===== src/rtl/loader_pkg.sv =====
// Shared types and constants for the boot-time program loader.
package loader_pkg;

  typedef enum logic [2:0] {
    S_HEADER = 3'd0,
    S_WORDS  = 3'd1,
    S_CHECK  = 3'd2,
    S_DONE   = 3'd3,
    S_ERROR  = 3'd4
  } state_t;

  localparam int unsigned BYTES_PER_WORD = 4;
  localparam int unsigned HEADER_BYTES   = 4;
  localparam int unsigned BYTE_WIDTH     = 8;
  localparam int unsigned WORD_WIDTH     = 32;
  localparam int unsigned ADDR_WIDTH     = 64;

endpackage


===== src/rtl/byte_assembler.sv =====
// Little-endian byte-to-word assembler shared by the header and word phases.
module byte_assembler
  import loader_pkg::*;
(
  input  logic        clock,
  input  logic        reset,
  input  logic        clear,
  input  logic        byte_valid,
  input  logic [7:0]  byte_data,
  output logic [31:0] word_c,
  output logic        word_complete_c
);

  logic [1:0]  idx;
  logic [23:0] shreg;

  // Byte index and shift register; newest byte enters at the top so byte 0 ends at [7:0].
  always_ff @(posedge clock or posedge reset) begin
    if (reset) begin
      idx   <= '0;
      shreg <= '0;
    end else if (clear) begin
      idx   <= '0;
      shreg <= '0;
    end else if (byte_valid) begin
      idx   <= idx + 2'd1;
      shreg <= {byte_data, shreg[23:8]};
    end
  end

  // The fourth byte completes the word combinationally so the FSM can act on the same edge.
  assign word_c          = {byte_data, shreg};
  assign word_complete_c = byte_valid && (idx == 2'(BYTES_PER_WORD - 1));

endmodule


===== src/rtl/program_loader.sv =====
// Boot loader: header count, little-endian instruction words, XOR checksum, core release.
module program_loader
  import loader_pkg::*;
#(
  parameter int unsigned IMEM_DEPTH  = 256,
  parameter int unsigned COUNT_WIDTH = 16
) (
  input  logic                   clock,
  input  logic                   reset,
  input  logic                   start,
  input  logic                   rx_valid,
  input  logic [7:0]             rx_data,
  output logic                   rx_ready,
  output logic                   imem_we,
  output logic [63:0]            imem_addr,
  output logic [31:0]            imem_wdata,
  output logic                   core_reset,
  output logic                   load_done,
  output logic                   load_error,
  output logic [COUNT_WIDTH-1:0] words_loaded
);

  state_t                 state;
  state_t                 state_next;
  logic                   accept_c;
  logic [31:0]            word_c;
  logic                   word_done_c;
  logic                   header_bad_c;
  logic                   last_word_c;
  logic [7:0]             csum;
  logic [COUNT_WIDTH-1:0] word_count;
  logic                   rx_ready_next;
  logic                   core_reset_next;
  logic                   load_done_next;
  logic                   load_error_next;

  // A byte taken in the same cycle as start is dropped.
  assign accept_c     = rx_valid && rx_ready && !start;
  assign header_bad_c = (word_c == 32'd0) || (word_c > 32'(IMEM_DEPTH));
  assign last_word_c  = (words_loaded + COUNT_WIDTH'(1)) == word_count;

  byte_assembler u_asm (
    .clock           (clock),
    .reset           (reset),
    .clear           (start),
    .byte_valid      (accept_c),
    .byte_data       (rx_data),
    .word_c          (word_c),
    .word_complete_c (word_done_c)
  );

  // State register.
  always_ff @(posedge clock or posedge reset) begin
    if (reset) state <= S_HEADER;
    else       state <= state_next;
  end

  // Next-state logic; start overrides everything.
  always_comb begin
    state_next = state;
    if (start) begin
      state_next = S_HEADER;
    end else begin
      case (state)
        S_HEADER: if (word_done_c) state_next = header_bad_c ? S_ERROR : S_WORDS;
        S_WORDS:  if (word_done_c && last_word_c) state_next = S_CHECK;
        S_CHECK:  if (accept_c) state_next = (rx_data == csum) ? S_DONE : S_ERROR;
        default:  state_next = state;
      endcase
    end
  end

  // Status outputs decoded from the upcoming state, then registered.
  always_comb begin
    rx_ready_next   = 1'b0;
    core_reset_next = 1'b1;
    load_done_next  = 1'b0;
    load_error_next = 1'b0;
    case (state_next)
      S_HEADER, S_WORDS, S_CHECK: rx_ready_next = 1'b1;
      S_DONE: begin
        core_reset_next = 1'b0;
        load_done_next  = 1'b1;
      end
      S_ERROR: load_error_next = 1'b1;
      default: rx_ready_next = 1'b0;
    endcase
  end

  // Status output registers.
  always_ff @(posedge clock or posedge reset) begin
    if (reset) begin
      rx_ready   <= 1'b1;
      core_reset <= 1'b1;
      load_done  <= 1'b0;
      load_error <= 1'b0;
    end else begin
      rx_ready   <= rx_ready_next;
      core_reset <= core_reset_next;
      load_done  <= load_done_next;
      load_error <= load_error_next;
    end
  end

  // Datapath: word count capture, checksum, and the one-cycle instruction memory write.
  always_ff @(posedge clock or posedge reset) begin
    if (reset) begin
      csum         <= '0;
      word_count   <= '0;
      words_loaded <= '0;
      imem_we      <= 1'b0;
      imem_addr    <= '0;
      imem_wdata   <= '0;
    end else begin
      imem_we <= 1'b0;
      if (start) begin
        csum         <= '0;
        word_count   <= '0;
        words_loaded <= '0;
      end else begin
        if (state == S_HEADER && word_done_c) begin
          word_count <= word_c[COUNT_WIDTH-1:0];
        end
        if (state == S_WORDS && accept_c) begin
          csum <= csum ^ rx_data;
        end
        if (state == S_WORDS && word_done_c) begin
          imem_we      <= 1'b1;
          imem_addr    <= 64'(words_loaded) << 2;
          imem_wdata   <= word_c;
          words_loaded <= words_loaded + COUNT_WIDTH'(1);
        end
      end
    end
  end

endmodule

===== config.mk =====
export PLATFORM = ihp-sg13g2
export DESIGN_NAME = program_loader
export DESIGN_NICKNAME = d
export VERILOG_FILES = /design/src/rtl/loader_pkg.sv /design/src/rtl/byte_assembler.sv /design/src/rtl/program_loader.sv
export SDC_FILE = /design/constraint.sdc
export NUM_CORES = 1
export LEC_CHECK = 0
export ABC_CLOCK_PERIOD_IN_PS = 2200
export BUFFER_PORTS_ARGS = -buffer_cell sg13g2_buf_2
export CAP_MARGIN = 20
export CORE_ASPECT_RATIO = 0.6
export CORE_MARGIN = 30
export CORE_UTILIZATION = 51
export DETAILED_ROUTE_END_ITERATION = 10
export PLACE_DENSITY = 0.79
export SETUP_SLACK_MARGIN = 0.1
export SLEW_MARGIN = 20
export SYNTH_ARGS = -nofsm -noshare
export SYNTH_HDL_FRONTEND = slang
export SYNTH_HIERARCHICAL = 1
export SYNTH_SLANG_ARGS = --single-unit
export TNS_END_PERCENT = 30

===== constraint.sdc =====
create_clock -name clock -period 2.2 [get_ports clock]
set_input_delay 0.22 -clock clock [delete_from_list [all_inputs] [get_ports clock]]
set_output_delay 0.22 -clock clock [all_outputs]
set_load 0.01 [all_outputs]

# Word level (Yosys, flattened, before mapping)

Index checks and enable logic that the tools add are counted.

Bits of input ports: 12
Word-level logic and storage cells: 68
Output and inout port bits: 117
Register bits: 122

Equality and inequality tests: 9
Multiplexer cells: 23
Add/subtract/negate cells: 2
Bitwise operators: 2
Magnitude comparators: 1
Reduce and logical (&&, ||, !) cells: 18

Operators by type and width:

| kind                                                                              | number |
|---|---|
| 16-bit 2-to-1 mux                                                                 | 4 |
| 24-bit 2-to-1 mux                                                                 | 2 |
| 32-bit by 9-bit greater-than comparator with 1-bit output (second input constant) | 1 |
| 32-bit zero test                                                                  | 1 |
| 3-bit 2-to-1 mux                                                                  | 6 |
| 16-bit by 1-bit adder with 16-bit output (second input constant)                  | 1 |
| 16-bit == test                                                                    | 1 |
| 8-bit 2-to-1 mux                                                                  | 2 |
| 3-bit by 2-bit == test with 1-bit output (second input constant)                  | 3 |
| 3-bit one-hot mux with 3 select lines                                             | 1 |
| 8-bit == test                                                                     | 1 |
| 2-bit nonzero test                                                                | 4 |
| 8-bit XOR                                                                         | 1 |
| 1-bit logical AND                                                                 | 7 |
| 3-bit by 1-bit == test with 1-bit output (second input constant)                  | 2 |
| 3-bit zero test                                                                   | 2 |
| 1-bit 2-to-1 mux                                                                  | 6 |
| 2-bit 2-to-1 mux                                                                  | 2 |
| 3-bit == test (second input constant)                                             | 1 |
| 3-bit OR reduction                                                                | 1 |
| 2-bit by 1-bit adder with 2-bit output (second input constant)                    | 1 |
| 2-bit == test (second input constant)                                             | 1 |
| 2-bit AND reduction                                                               | 1 |
| 1-bit zero test                                                                   | 1 |
| 2 further kinds                                                                   | 2 |

# Longest topological paths before layout

Gate-level depths: netlist of run 1.

Depth after elaboration: 10
Mapped depth: 15
Gate-level depth less buffers: 12

# Cells and area by module

Netlist of run 1, hierarchy kept.

By module, submodules not included:

| module         | area an instance (um2) | instances | cells an instance | seq. area each (um2) |
|---|---|---|---|---|
| program_loader | 8964.9                 | 1         | 498               | 4702.9 |
| byte_assembler | 2429.5                 | 1         | 123               | 1273.7 |

# Worst setup path before layout of run 1

No wires, ideal clock.

Path kind: input to register
From: input port start
To: register core_reset
Library setup time: 0.118 ns
Data required time: 2.082 ns
Slack: 0.330 ns
Arrival: 1.753 ns
Cell stages on the path: 15
Buffers on the path: 3
Path through: buf_1 inv_1 nand2_1 inv_1 buf_16 buf_8 and3_1 nor2b_1 nand2_1 nor3_1 a21oi_1 and2_1 and4_1 a221oi_1 and2_1

Word-level cells in the longest chain between the ends: 9

Ends and longest elaborated chain:

| item                                         | RTL line             | RTL |
|---|---|---|
| start: declaration                           | program_loader.sv:10 | `input logic start,` |
| 1-bit zero test (*)                          | program_loader.sv:38 | `assign accept_c = rx_valid && rx_ready && !start;` |
| 1-bit logical AND (*)                        | program_loader.sv:38 |  |
| named net accept_c                           | program_loader.sv:25 | `logic accept_c;` |
| 1-bit logical AND (*)                        | byte_assembler.sv:33 | `assign word_complete_c = byte_valid && (idx == 2'(BYTES_PER_WORD - 1));` |
| named net word_done_c                        | program_loader.sv:27 | `logic word_done_c;` |
| 1-bit logical AND                            | program_loader.sv:66 | `S_WORDS: if (word_done_c && last_word_c) state_next = S_CHECK;` |
| 3-bit 2-to-1 mux                             | program_loader.sv:66 |  |
| 3-bit one-hot mux with 3 select lines (*)    | program_loader.sv:64 | `case (state)` |
| 3-bit 2-to-1 mux (*)                         | program_loader.sv:61 | `if (start) begin` |
| 3-bit by 2-bit == test with 1-bit output (*) | program_loader.sv:79 | `case (state_next)` |
| 1-bit 2-to-1 mux (*)                         | program_loader.sv:79 |  |
| end signal: assignment                       | program_loader.sv:99 | `core_reset <= core_reset_next;` |
| end: declaration                             | program_loader.sv:17 | `output logic core_reset,` |

Mark *: on every way through the listed nets, which the timed path passes. The rest lies on a longest branch.
A chain may end at the register's enable or synchronous reset.

# Worst setup path after layout of run 1

From: register words_loaded[2]
To: register load_done

Word-level cells in the longest chain between the ends: 8

Ends and longest elaborated chain:

| item                                     | RTL line              | RTL |
|---|---|---|
| start: declaration                       | program_loader.sv:20  | `output logic [COUNT_WIDTH-1:0] words_loaded` |
| start signal: assignment                 | program_loader.sv:131 | `words_loaded <= words_loaded + COUNT_WIDTH'(1);` |
| 16-bit by 1-bit adder with 16-bit output | program_loader.sv:40  | `assign last_word_c = (words_loaded + COUNT_WIDTH'(1)) == word_count;` |
| 16-bit == test                           | program_loader.sv:40  |  |
| 1-bit logical AND                        | program_loader.sv:66  |  |
| 3-bit 2-to-1 mux                         | program_loader.sv:66  |  |
| 3-bit one-hot mux with 3 select lines    | program_loader.sv:64  |  |
| 3-bit 2-to-1 mux                         | program_loader.sv:61  |  |
| 3-bit by 2-bit == test with 1-bit output | program_loader.sv:79  |  |
| 1-bit 2-to-1 mux                         | program_loader.sv:79  |  |
| named net load_done_next                 | program_loader.sv:34  | `logic load_done_next;` |
| end signal: assignment                   | program_loader.sv:100 | `load_done <= load_done_next;` |
| end: declaration                         | program_loader.sv:18  | `output logic load_done,` |

The timed path passes the listed nets, and every way through them passes these cells.

==> results of run 1 <==
-- power breakdown --
| part | total (mW) | internal, mW | switching [mW] |
|---|---|---|---|
| clock | 3.01 | 2.16 | 0.855 |
| sequential | 3.03 | 3.02 | 0.00914 |
| combinational | 0.134 | 0.0354 | 0.0987 |
-- sequential cells by signal, indices dropped and copies added, names as in the netlist --
register	flops
imem_wdata	32
core_reset	1
load_done	1
csum	8
u_asm/shreg	24
load_error	1
imem_addr	16
imem_we	1
u_asm/idx	2
state	3
word_count	16
words_loaded	16
rx_ready	1
-- cell families after synthesis --
logic type                share of synthesized area, %
AOI/OAI and AO/OA                                 5.70
xor gates and xnor gates                          5.99
buffers and inverters                             9.51
DFF                                               52.5
muxes                                             8.44
other                                           0.0637
and+or+nand+nor                                   17.9
-- final cells by class --
| class | count | area, sq um |
|---|---|---|
| clock buffers | 49 | 1500 |
| repair buffers | 143 | 1200 |
| multi-input cells | 389 | 4350 |
| inverters | 15 | 81.6 |
| tie cells | 48 | 348 |
| fillers | 1091 | 8340 |
| flip-flops and latches | 122 | 5980 |
| clock inverters | 6 | 32.7 |
-- layer usage --
layer | vias to the layer above | GRT usage, %
Metal5 | - | 0
Metal4 | 0 | 0
Metal2 | 2158 | 17.3
Metal3 | 147 | 11.0
Metal1 | 2366 | -
-- worst register-to-register path, delay by kind of cell (launching register included) --
kind | cells | stage delay, ns
buffers and inverters | 2 | 0.24
and+or+nand+nor | 7 | 1.15
DFF | 1 | 0.27
AOI/OAI and AO/OA | 1 | 0.19
-- cells in the mapped netlist (9+ instances only) --
library cell | number | share of area, %
buf_1 | 76 | 4.8
mux2_1 | 53 | 8.4
nor3_1 | 18 | 1.4
nor4_1 | 13 | 1.2
dfrbpq_1 | 122 | 52
inv_1 | 15 | 0.72
nand2b_1 | 28 | 2.2
nand2_1 | 87 | 5.5
a21oi_1 | 21 | 1.7
xor2_1 | 23 | 2.9
xnor2_1 | 24 | 3.1
nor2_1 | 37 | 2.4
nand4_1 | 9 | 0.86
a21oi_2 | 24 | 3.1
nand3_1 | 13 | 1.0
and2_1 | 9 | 0.72
-- stage by stage --
| step | std cells | setup WS [ns] | area [sq um] | total power [mW] | hold slack, ns |
|---|---|---|---|---|---|
| 2_1_floorplan | 668 | 0.117 | 11700 | 3.18 | 0.286 |
| 3_3_place_gp | 713 | 0.268 | 11900 | 3.17 | 0.301 |
| 3_5_place_dp | 713 | 0.139 | 11900 | 3.18 | 0.303 |
| 4_1_cts | 768 | 0.104 | 13400 | 6.19 | 0.00635 |
| 5_1_grt | 772 | 0.0539 | 13500 | 6.33 | 0.00496 |
| 6_report | 772 | 0.230 | 13500 | 6.18 | 0.0254 |
-- repair_timing --
action | CTS | global route
setup endpoints to repair | 0 | 3
endpoints found under the hold margin | 0 | 0
gates resized for setup | 0 | 2
setup buffers | 0 | 4
-- worst min path at each step --
| stage | slack, ns | endpoint | depth (start not counted) |
|---|---|---|---|
| floorplan | 0.29 | word_count[11] | 2 |
| global placement | 0.30 | word_count[0] | 2 |
| detailed placement | 0.30 | word_count[12] | 2 |
| CTS | 0.006 | u_asm/shreg[16] | 2 |
| global route | 0.005 | u_asm/shreg[16] | 2 |
| finish | 0.03 | u_asm/shreg[18] | 2 |
==> out/results.ini, run 1 <==
[outcome]
status=finished with violations
violations=fanout limit

[logic_synthesis]
yosysWarnings=4
synth_cell_types=33
syn_inst=621
ys_ff_latch=122
mappedNetlistArea_sq_um=11400
ys_seq_area_share_pct=52.5
ys.flop_type=dfrbpq_1
syn_area_per_cell_sq_um=18.3

[global_routing]
grt_pass1_wl_um=35500
grt_pass1_vias=4851
grtUsageTotal_pct=6.92
grt_overflow=0
antenna_found_initial=0
grt_max_degree=17

[detailed_routing]
metal3_length_um=10400
wl_metal2_um=12800
drc=0
vias=4671
routed.top_layer=Metal4
drt-wirelength-per-cell_um=30.9
first_pass_iters=4
viasPerCell=6.05
drt_iter0_markers=204
routed_wirelength_um=23900
antenna_left=0
metal4_wirelength_um=719

[placed_design]
post-dp-hpwl_um=18200
io_buffers=80
routabilityCongestion=0.513

[floorplanning]
fp.dieH_um=176
coreArea_sq_um=21800
die_area_sq_um=44500
io_pins=129
die_w_um=253
initial_core_util_pct=52.2
rows=30
taps=0

[sta]
worst_pin_slew_ns=0.647
timing.slew.headroom_pct=74.2
final.period_utilization_pct=89.6
maxSlewViolCount=0
fin_setup_tns_ns=0
finalSetupViolations=0
hold_violations=0
grt_setup_unrepaired=false
finClkSkew_ns=0.0109
fmax_mhz=508
period_needed_ns=1.97
drv_fanout=1

[setup_path]
rr_startpoint=words_loaded[2]
crit_top_cell=nor4_2
r2r_slack_ns=0.23
crit_required_ns=2.44
crit_slowest_cell=dfrbpq_1
critPathMaxFanout=7
crit_type=reg -> reg
path_cells=nand3_1, buf_4, nor4_2, and4_1, nor3_1, nor4_2, nand4_1, a221oi_1, buf_2, and2_1
startpoint_type=flip-flop
path_depth=10
reg2regPathDepth=10
timing.critical_path.from=words_loaded[2]
cp-end-kind=flip-flop
crit_buf_inv=2
critPathMaxStageDelay_ns=0.27
path_delay_family=simple AND/OR/NAND/NOR gates
critPathCapture=load_done
crit_arrival_ns=2.21
r2r-end=load_done

[min_path]
hold_path.class=in -> reg
min-delay-start=start

[finish]
most-common-layout-cells=dfrbpq_1 (122), nand2_1 (87), buf_2 (84), buf_1 (58), mux2_1 (53)
diodes=0
layout_commonest_cell=dfrbpq_1
fin_util_pct=61.8
area_delta_synth_final_pct=18.4
nets=780
drive_above_1_share_pct=21.1

[clock_tree]
h-tree-depth=5
cts_root_buffer=buf_8
cts.sinks=122
clockBufferDepth=3
cts_tree=done
numCtsBuffers=49
worstSkewPairLatency_ns=0.37
ctsHoldBuffers=0
path_clk_slew_ns=0.02

[power_and_ir_drop]
ir_worst_vdd_v=0.00981
power.leakage_nw=611
p_per_area_nw_per_um2=458

[flow_run]
drv_cap=0

Note: power is estimated with default switching activity, not from simulation.
==> inputs of run 2 (changes only) <==
--- a/config.mk
+++ b/config.mk
@@ -5,18 +5,17 @@
 export SDC_FILE = /design/constraint.sdc
 export NUM_CORES = 1
 export LEC_CHECK = 0
-export ABC_CLOCK_PERIOD_IN_PS = 2200
+export ABC_CLOCK_PERIOD_IN_PS = 1720
 export BUFFER_PORTS_ARGS = -buffer_cell sg13g2_buf_2
 export CAP_MARGIN = 20
 export CORE_ASPECT_RATIO = 0.6
 export CORE_MARGIN = 30
-export CORE_UTILIZATION = 51
+export CORE_UTILIZATION = 50
 export DETAILED_ROUTE_END_ITERATION = 10
-export PLACE_DENSITY = 0.79
+export PLACE_DENSITY = 0.78
 export SETUP_SLACK_MARGIN = 0.1
 export SLEW_MARGIN = 20
 export SYNTH_ARGS = -nofsm -noshare
 export SYNTH_HDL_FRONTEND = slang
-export SYNTH_HIERARCHICAL = 1
 export SYNTH_SLANG_ARGS = --single-unit
 export TNS_END_PERCENT = 30
==> constraint.sdc (replaced) <==
create_clock -name clock -period 1.72 [get_ports clock]
set_input_delay 0.172 -clock clock [delete_from_list [all_inputs] [get_ports clock]]
set_output_delay 0.172 -clock clock [all_outputs]
set_load 0.01 [all_outputs]
==> run 2 against run 1 <==
  * The run still ends with fanout limit unresolved
  * Core utilization grew 1.1 points
  * Worst hold slack gained 0.013 ns
  * Largest cell class unchanged
  * Clock power grew 28%
  * Register-to-register slack lost 0.13 ns
  * Combinational power grew 33%
  * Critical path depth grew 1
  * Cell area grew 0.79%
  * Synthesized cell count shrank 0.97%
  * Power grew 28%
  * Clock-buffer cell count is the same
==> out/results.ini, run 2 <==
[logic_synthesis]
syn_inst=615
ys_ff_latch=122
ys_seq_area_share_pct=54.6
mappedNetlistArea_sq_um=11000
yosysWarnings=1
synthTopCellsByArea=dfrbpq_1 (55%), mux2_1 (8.1%), nand2_1 (7.4%), buf_1 (4.9%), xor2_1 (4.0%)
syn_area_per_cell_sq_um=17.8
synth.top_cell.area_share_pct=54.6
synth_most_common_cell=dfrbpq_1
synth_cell_types=33
ys.flop_type=dfrbpq_1
netlist_top_cells_count=dfrbpq_1 (122), nand2_1 (112), buf_1 (74), mux2_1 (49), a21oi_1 (47)
synth_top_area_cell=dfrbpq_1

[placed_design]
routabilityCongestion=0.531
dp.cells=726
post-dp-hpwl_um=18900
io_buffers=80

[global_routing]
grt_pass1_vias=5055
grtUsageTotal_pct=7.39
grt_pass1_wl_um=37200
grt_overflow=0
grt_max_degree=17
antenna_found_initial=0

[setup_path]
path_delay_family=simple AND/OR/NAND/NOR gates
rr_startpoint=words_loaded[3]
crit_arrival_ns=1.86
crit_buf_inv=5
crit_required_ns=1.97
startpoint_type=flip-flop
critPathMaxStageDelay_ns=0.20
crit_type=reg -> reg
path_cells=nand4_1, buf_4, buf_8, nor4_2, buf_2, mux2_1, nand3b_1, nand4_1, o21ai_1, buf_1, buf_1
critPathMaxFanout=4
timing.critical_path.from=words_loaded[3]
crit_slowest_cell=nor4_2
cp-end-kind=flip-flop

[flow_run]
drv_cap=0

[detailed_routing]
vias=4858
antenna_left=0
first_pass_iters=4
drt-wirelength-per-cell_um=31.2
wl_metal2_um=13400
metal4_wirelength_um=878
drc=0
routed_wirelength_um=24900
metal3_length_um=10600
viasPerCell=6.08
drt_iter0_markers=327

[sta]
worst_pin_slew_ns=0.319
drv_fanout=1
fin_setup_tns_ns=0
timing.slew.headroom_pct=87.3
finalSetupViolations=0
hold_violations=0
fmax_mhz=619
finClkSkew_ns=0.00555
maxSlewViolCount=0
final.period_utilization_pct=94.0
period_needed_ns=1.62
grt_setup_unrepaired=true

[clock_tree]
numCtsBuffers=49
cts_tree=done
h-tree-depth=5
path_clk_slew_ns=0.02
cts_root_buffer=buf_8
ctsHoldBuffers=0
cts.sinks=122
clockBufferDepth=3
worstSkewPairLatency_ns=0.36

[finish]
largest_reg_flops=32
instances_no_fill=799
most-common-layout-cells=dfrbpq_1 (117), nand2_1 (112), buf_2 (87), buf_1 (75), mux2_1 (49)
multiInputGateArea_sq_um=4150
regMostFlops=imem_wdata
seqCellArea_sq_um=5990
fillCellCount=1035
top_regs=imem_wdata x32, u_asm.shreg x24
fin_util_pct=62.9
area_delta_synth_final_pct=24.1
diodes=0
nets=807
layout_commonest_cell=dfrbpq_1
drive_above_1_share_pct=19.9

[outcome]
violations=fanout limit
status=finished with violations

[power_and_ir_drop]
power.leakage_nw=603
ir_worst_vdd_v=0.00629
p_per_area_nw_per_um2=582

[floorplanning]
rows=30
die_area_sq_um=43900
die_w_um=251
taps=0
coreArea_sq_um=21600
fp.dieH_um=175
initial_core_util_pct=50.7
io_pins=129

[min_path]
min-delay-start=rx_data[2]
hold_path.class=in -> reg

run 2: cell types whose count changed in the layout (fill, tap and decap cells not counted), moves of 7 or more:
cell / before / now
xor2_1: 23 / 30
a21oi_1: 21 / 47
buf_1: 58 / 75
a21oi_2: 24 / 0
xnor2_1: 24 / 12
o21ai_1: 2 / 16
nand2b_1: 28 / 4
nor3_1: 17 / 8
nand2_1: 87 / 112
run 2: final cells by class:
type	instances	area share, %
clock inverters	6	0.240
multi-input cells	391	30.6
inverters	12	0.494
clock buffers	49	11.1
flip-flops and latches	122	44.0
repair buffers	171	11.0
tie cells	48	2.56
run 2: metrics by stage:
step / hold slack [ns] / area [sq um] / power [mW] / setup slack, ns
after floorplan: 0.278 / 11300 / 4.04 / 0.179
after global placement: 0.274 / 11800 / 4.08 / 0.151
after detailed placement: 0.283 / 11800 / 4.08 / -0.0250
after CTS: 0.0201 / 13500 / 7.93 / 0.112
after global routing: 0.0182 / 13600 / 8.11 / 0.00238
final: 0.0386 / 13600 / 7.92 / 0.104
run 2: logic make-up after synthesis:
logic type / count (synthesis) / share of synthesized area (%)
and+or+nand+nor: 231 / 18.0
DFF: 122 / 54.6
buffers and inverters: 101 / 7.72
AOI/OAI and AO/OA: 68 / 5.78
muxes: 50 / 8.30
xor gates and xnor gates: 42 / 5.56
other: 1 / 0.0662
run 2: routing by layer:
metal   GRT usage, %  part of all wire [%]  vias up
Metal4         0.225                   3.5        0
Metal1             -                     -     2417
Metal5             0                     0        -
Metal2          17.9                    54     2289
Metal3          12.0                    43      152
run 2: tightest hold or removal path: cells and delay by family:
| family | cells | cell delay, ns |
|---|---|---|
| buffers and inverters | 1 | 0.09 |
| AO/OA/AOI/OAI | 1 | 0.05 |
| AND/OR/NAND/NOR | 1 | 0.04 |
run 2: final timing paths:
path,slack [ns],cells past startpoint,endpoint
min in group asynchronous,0.09,2,csum[7]
min,0.04,3,u_asm.shreg[18]
max,0.10,11,state[1]
max reg2reg,0.10,11,state[1]
min reg2reg,0.28,2,imem_wdata[8]
max in group asynchronous,1.05,4,imem_wdata[2]
run 2: power breakdown:
group / internal [mW] / switching, mW
logic: 0.0419 / 0.136
registers: 3.87 / 0.0182
clock network: 2.76 / 1.09
run 2: repair_timing:
item	CTS	global route
endpoints found under the hold margin	0	0
setup buffers	10	8
endpoints found under the setup margin	4	8
pin swaps	6	7
gates resized for setup	2	12
==> inputs of run 3 (changes only) <==
--- a/config.mk
+++ b/config.mk
@@ -14,6 +14,7 @@
 export DETAILED_ROUTE_END_ITERATION = 10
 export PLACE_DENSITY = 0.78
 export SETUP_SLACK_MARGIN = 0.1
+export SKIP_LAST_GASP = 1
 export SLEW_MARGIN = 20
 export SYNTH_ARGS = -nofsm -noshare
 export SYNTH_HDL_FRONTEND = slang
==> constraint.sdc (replaced) <==
create_clock -name clock -period 1.72 [get_ports clock]
set_input_delay 0.344 -clock clock [delete_from_list [all_inputs] [get_ports clock]]
set_output_delay 0.344 -clock clock [all_outputs]
set_load 0.01 [all_outputs]
==> run 3 against run 2 <==
  * The run still ends with fanout limit unresolved
  * Via count down 2.3%
  * Sequential power about the same
  * First-iteration DRC count fell by 14%
  * Combinational power is essentially flat
  * Non-clock buffer count stayed put
  * Clock power about the same
  * Worst hold slack better by 0.14 ns
  * Clock-buffer cell count is the same
  * Power barely moved
==> out/results.ini, run 3 (synthesized netlist as in run 2, its figures left out) <==
[clock_tree]
cts.sinks=122
clockBufferDepth=3
path_clk_slew_ns=0.02
cts_root_buffer=buf_8
numCtsBuffers=49
ctsHoldBuffers=0
cts_tree=done
h-tree-depth=5
worstSkewPairLatency_ns=0.37

[finish]
drive_above_1_share_pct=19.4
regMostFlops=imem_wdata
fillCellCount=1045
diodes=0
area_delta_synth_final_pct=23.8
largest_reg_flops=32
top_regs=imem_wdata x32, u_asm.shreg x24
nets=807
layout_commonest_cell=dfrbpq_1
multiInputGateArea_sq_um=4150
most-common-layout-cells=dfrbpq_1 (118), nand2_1 (112), buf_2 (87), buf_1 (77), mux2_1 (49)
seqCellArea_sq_um=5980

[global_routing]
grt_max_degree=17
grt_pass1_wl_um=35400
antenna_found_initial=0
grt_overflow=0
grtUsageTotal_pct=7.09
grt_pass1_vias=4909

[power_and_ir_drop]
power.leakage_nw=600
ir_worst_vdd_v=0.00738
p_per_area_nw_per_um2=584
power_mw=7.92

[placed_design]
routabilityCongestion=0.506
io_buffers=80
post-dp-hpwl_um=18300

[outcome]
violations=fanout limit
status=finished with violations

[setup_path]
reg2regPathDepth=7
crit_type=reg -> reg
crit_arrival_ns=1.85
rr_startpoint=words_loaded[5]
r2r_slack_ns=0.12
critPathCapture=core_reset
crit_required_ns=1.96
critPathMaxFanout=6
r2r-end=core_reset
cp-end-kind=flip-flop
timing.critical_path.from=words_loaded[5]
startpoint_type=flip-flop

[floorplanning]
die_area_sq_um=43900
coreArea_sq_um=21600
die_w_um=251
rows=30
fp.dieH_um=175
taps=0
initial_core_util_pct=50.7
io_pins=129

[detailed_routing]
vias=4746
first_pass_iters=4
viasPerCell=5.94
drt-wirelength-per-cell_um=30.0
drt_iter0_markers=281
routed_wirelength_um=23900
antenna_left=0
drc=0

[sta]
hold_ws_ns=0.182
final.period_utilization_pct=93.2
fin_setup_tns_ns=0
finalSetupViolations=0
finClkSkew_ns=0.00698
maxSlewViolCount=0
hold_violations=0
timing.slew.headroom_pct=85.0
period_needed_ns=1.60
drv_fanout=1
fmax_mhz=624
worst_pin_slew_ns=0.375
grt_setup_unrepaired=true

[flow_run]
drv_cap=0

[min_path]
hold_path.class=in -> reg

-- run 3: changes by cell type in the layout (fill, tap and decap cells not counted) --
cell,change
buf_4,-1
dfrbpq_1,+1
inv_4,+1
nor3_1,+1
dfrbpq_2,-1
inv_2,-1
buf_8,-1
nor3_2,-1
buf_1,+2
-- run 3: power breakdown --
group / switching, mW / internal, mW
Combinational: 0.135 / 0.0414
Sequential: 0.0175 / 3.87
Clock: 1.09 / 2.76
Total: 1.25 / 6.68
-- run 3: metrics by stage --
| stage | util [%] | setup slack [ns] | cell area, sq um | cells |
|---|---|---|---|---|
| 5_1_grt | 62.8 | 0.0272 | 13600 | 799 |
| 3_3_place_gp | 54.9 | 0.114 | 11900 | 729 |
| 4_1_cts | 62.1 | 0.102 | 13400 | 787 |
| 6_report | 62.8 | 0.118 | 13600 | 799 |
| 3_5_place_dp | 54.9 | 0.0132 | 11900 | 729 |
| 2_1_floorplan | - | 0.179 | 11300 | 662 |
-- run 3: worst min-delay path by stage --
stage / startpoint / endpoint / slack [ns] / depth (start not counted)
final: start / word_count[10] / 0.18 / 2
after global routing: start / word_count[9] / 0.18 / 2
after CTS: start / word_count[10] / 0.16 / 2
after detailed placement: imem_wdata[8] / imem_wdata[8] / 0.29 / 2
after global placement: imem_addr[13] / imem_addr[13] / 0.28 / 2
after floorplan: word_count[10] / word_count[10] / 0.29 / 2
-- run 3: routing by layer --
| layer | vias to the layer above | global-route usage [%] | routed length, um |
|---|---|---|---|
| Metal2 | 2193 | 17.3 | 12700 |
| Metal4 | 2 | 0.0784 | 755 |
| Metal1 | 2429 | - | - |
| Metal3 | 122 | 11.5 | 10400 |
| Metal5 | - | 0 | 30 |
-- run 3: layout make-up --
type	count	share of cell area [%]
Multi-Input combinational cell	391	30.6
Clock inverter	6	0.241
Sequential cell	122	44.1
Timing Repair Buffer	171	10.9
Inverter	12	0.522
Tie cell	48	2.57
Clock buffer	49	11.1
-- run 3: repair_timing --
| item | CTS | global route |
|---|---|---|
| endpoints found under the setup margin | 2 | 6 |
| gates resized for setup | 2 | 8 |
| pin swaps | 4 | 11 |
| setup buffers | 3 | 12 |
| cloned | 0 | 0 |
-- run 3: critical path, cell delays in order (launching register included) --
cell and delay (ns):
dfrbpq_1 0.24, nand4_1 0.30, nor4_2 0.23, xnor2_1 0.12, nor2_1 0.09, nand4_1 0.15
o21ai_1 0.20, and3_1 0.16
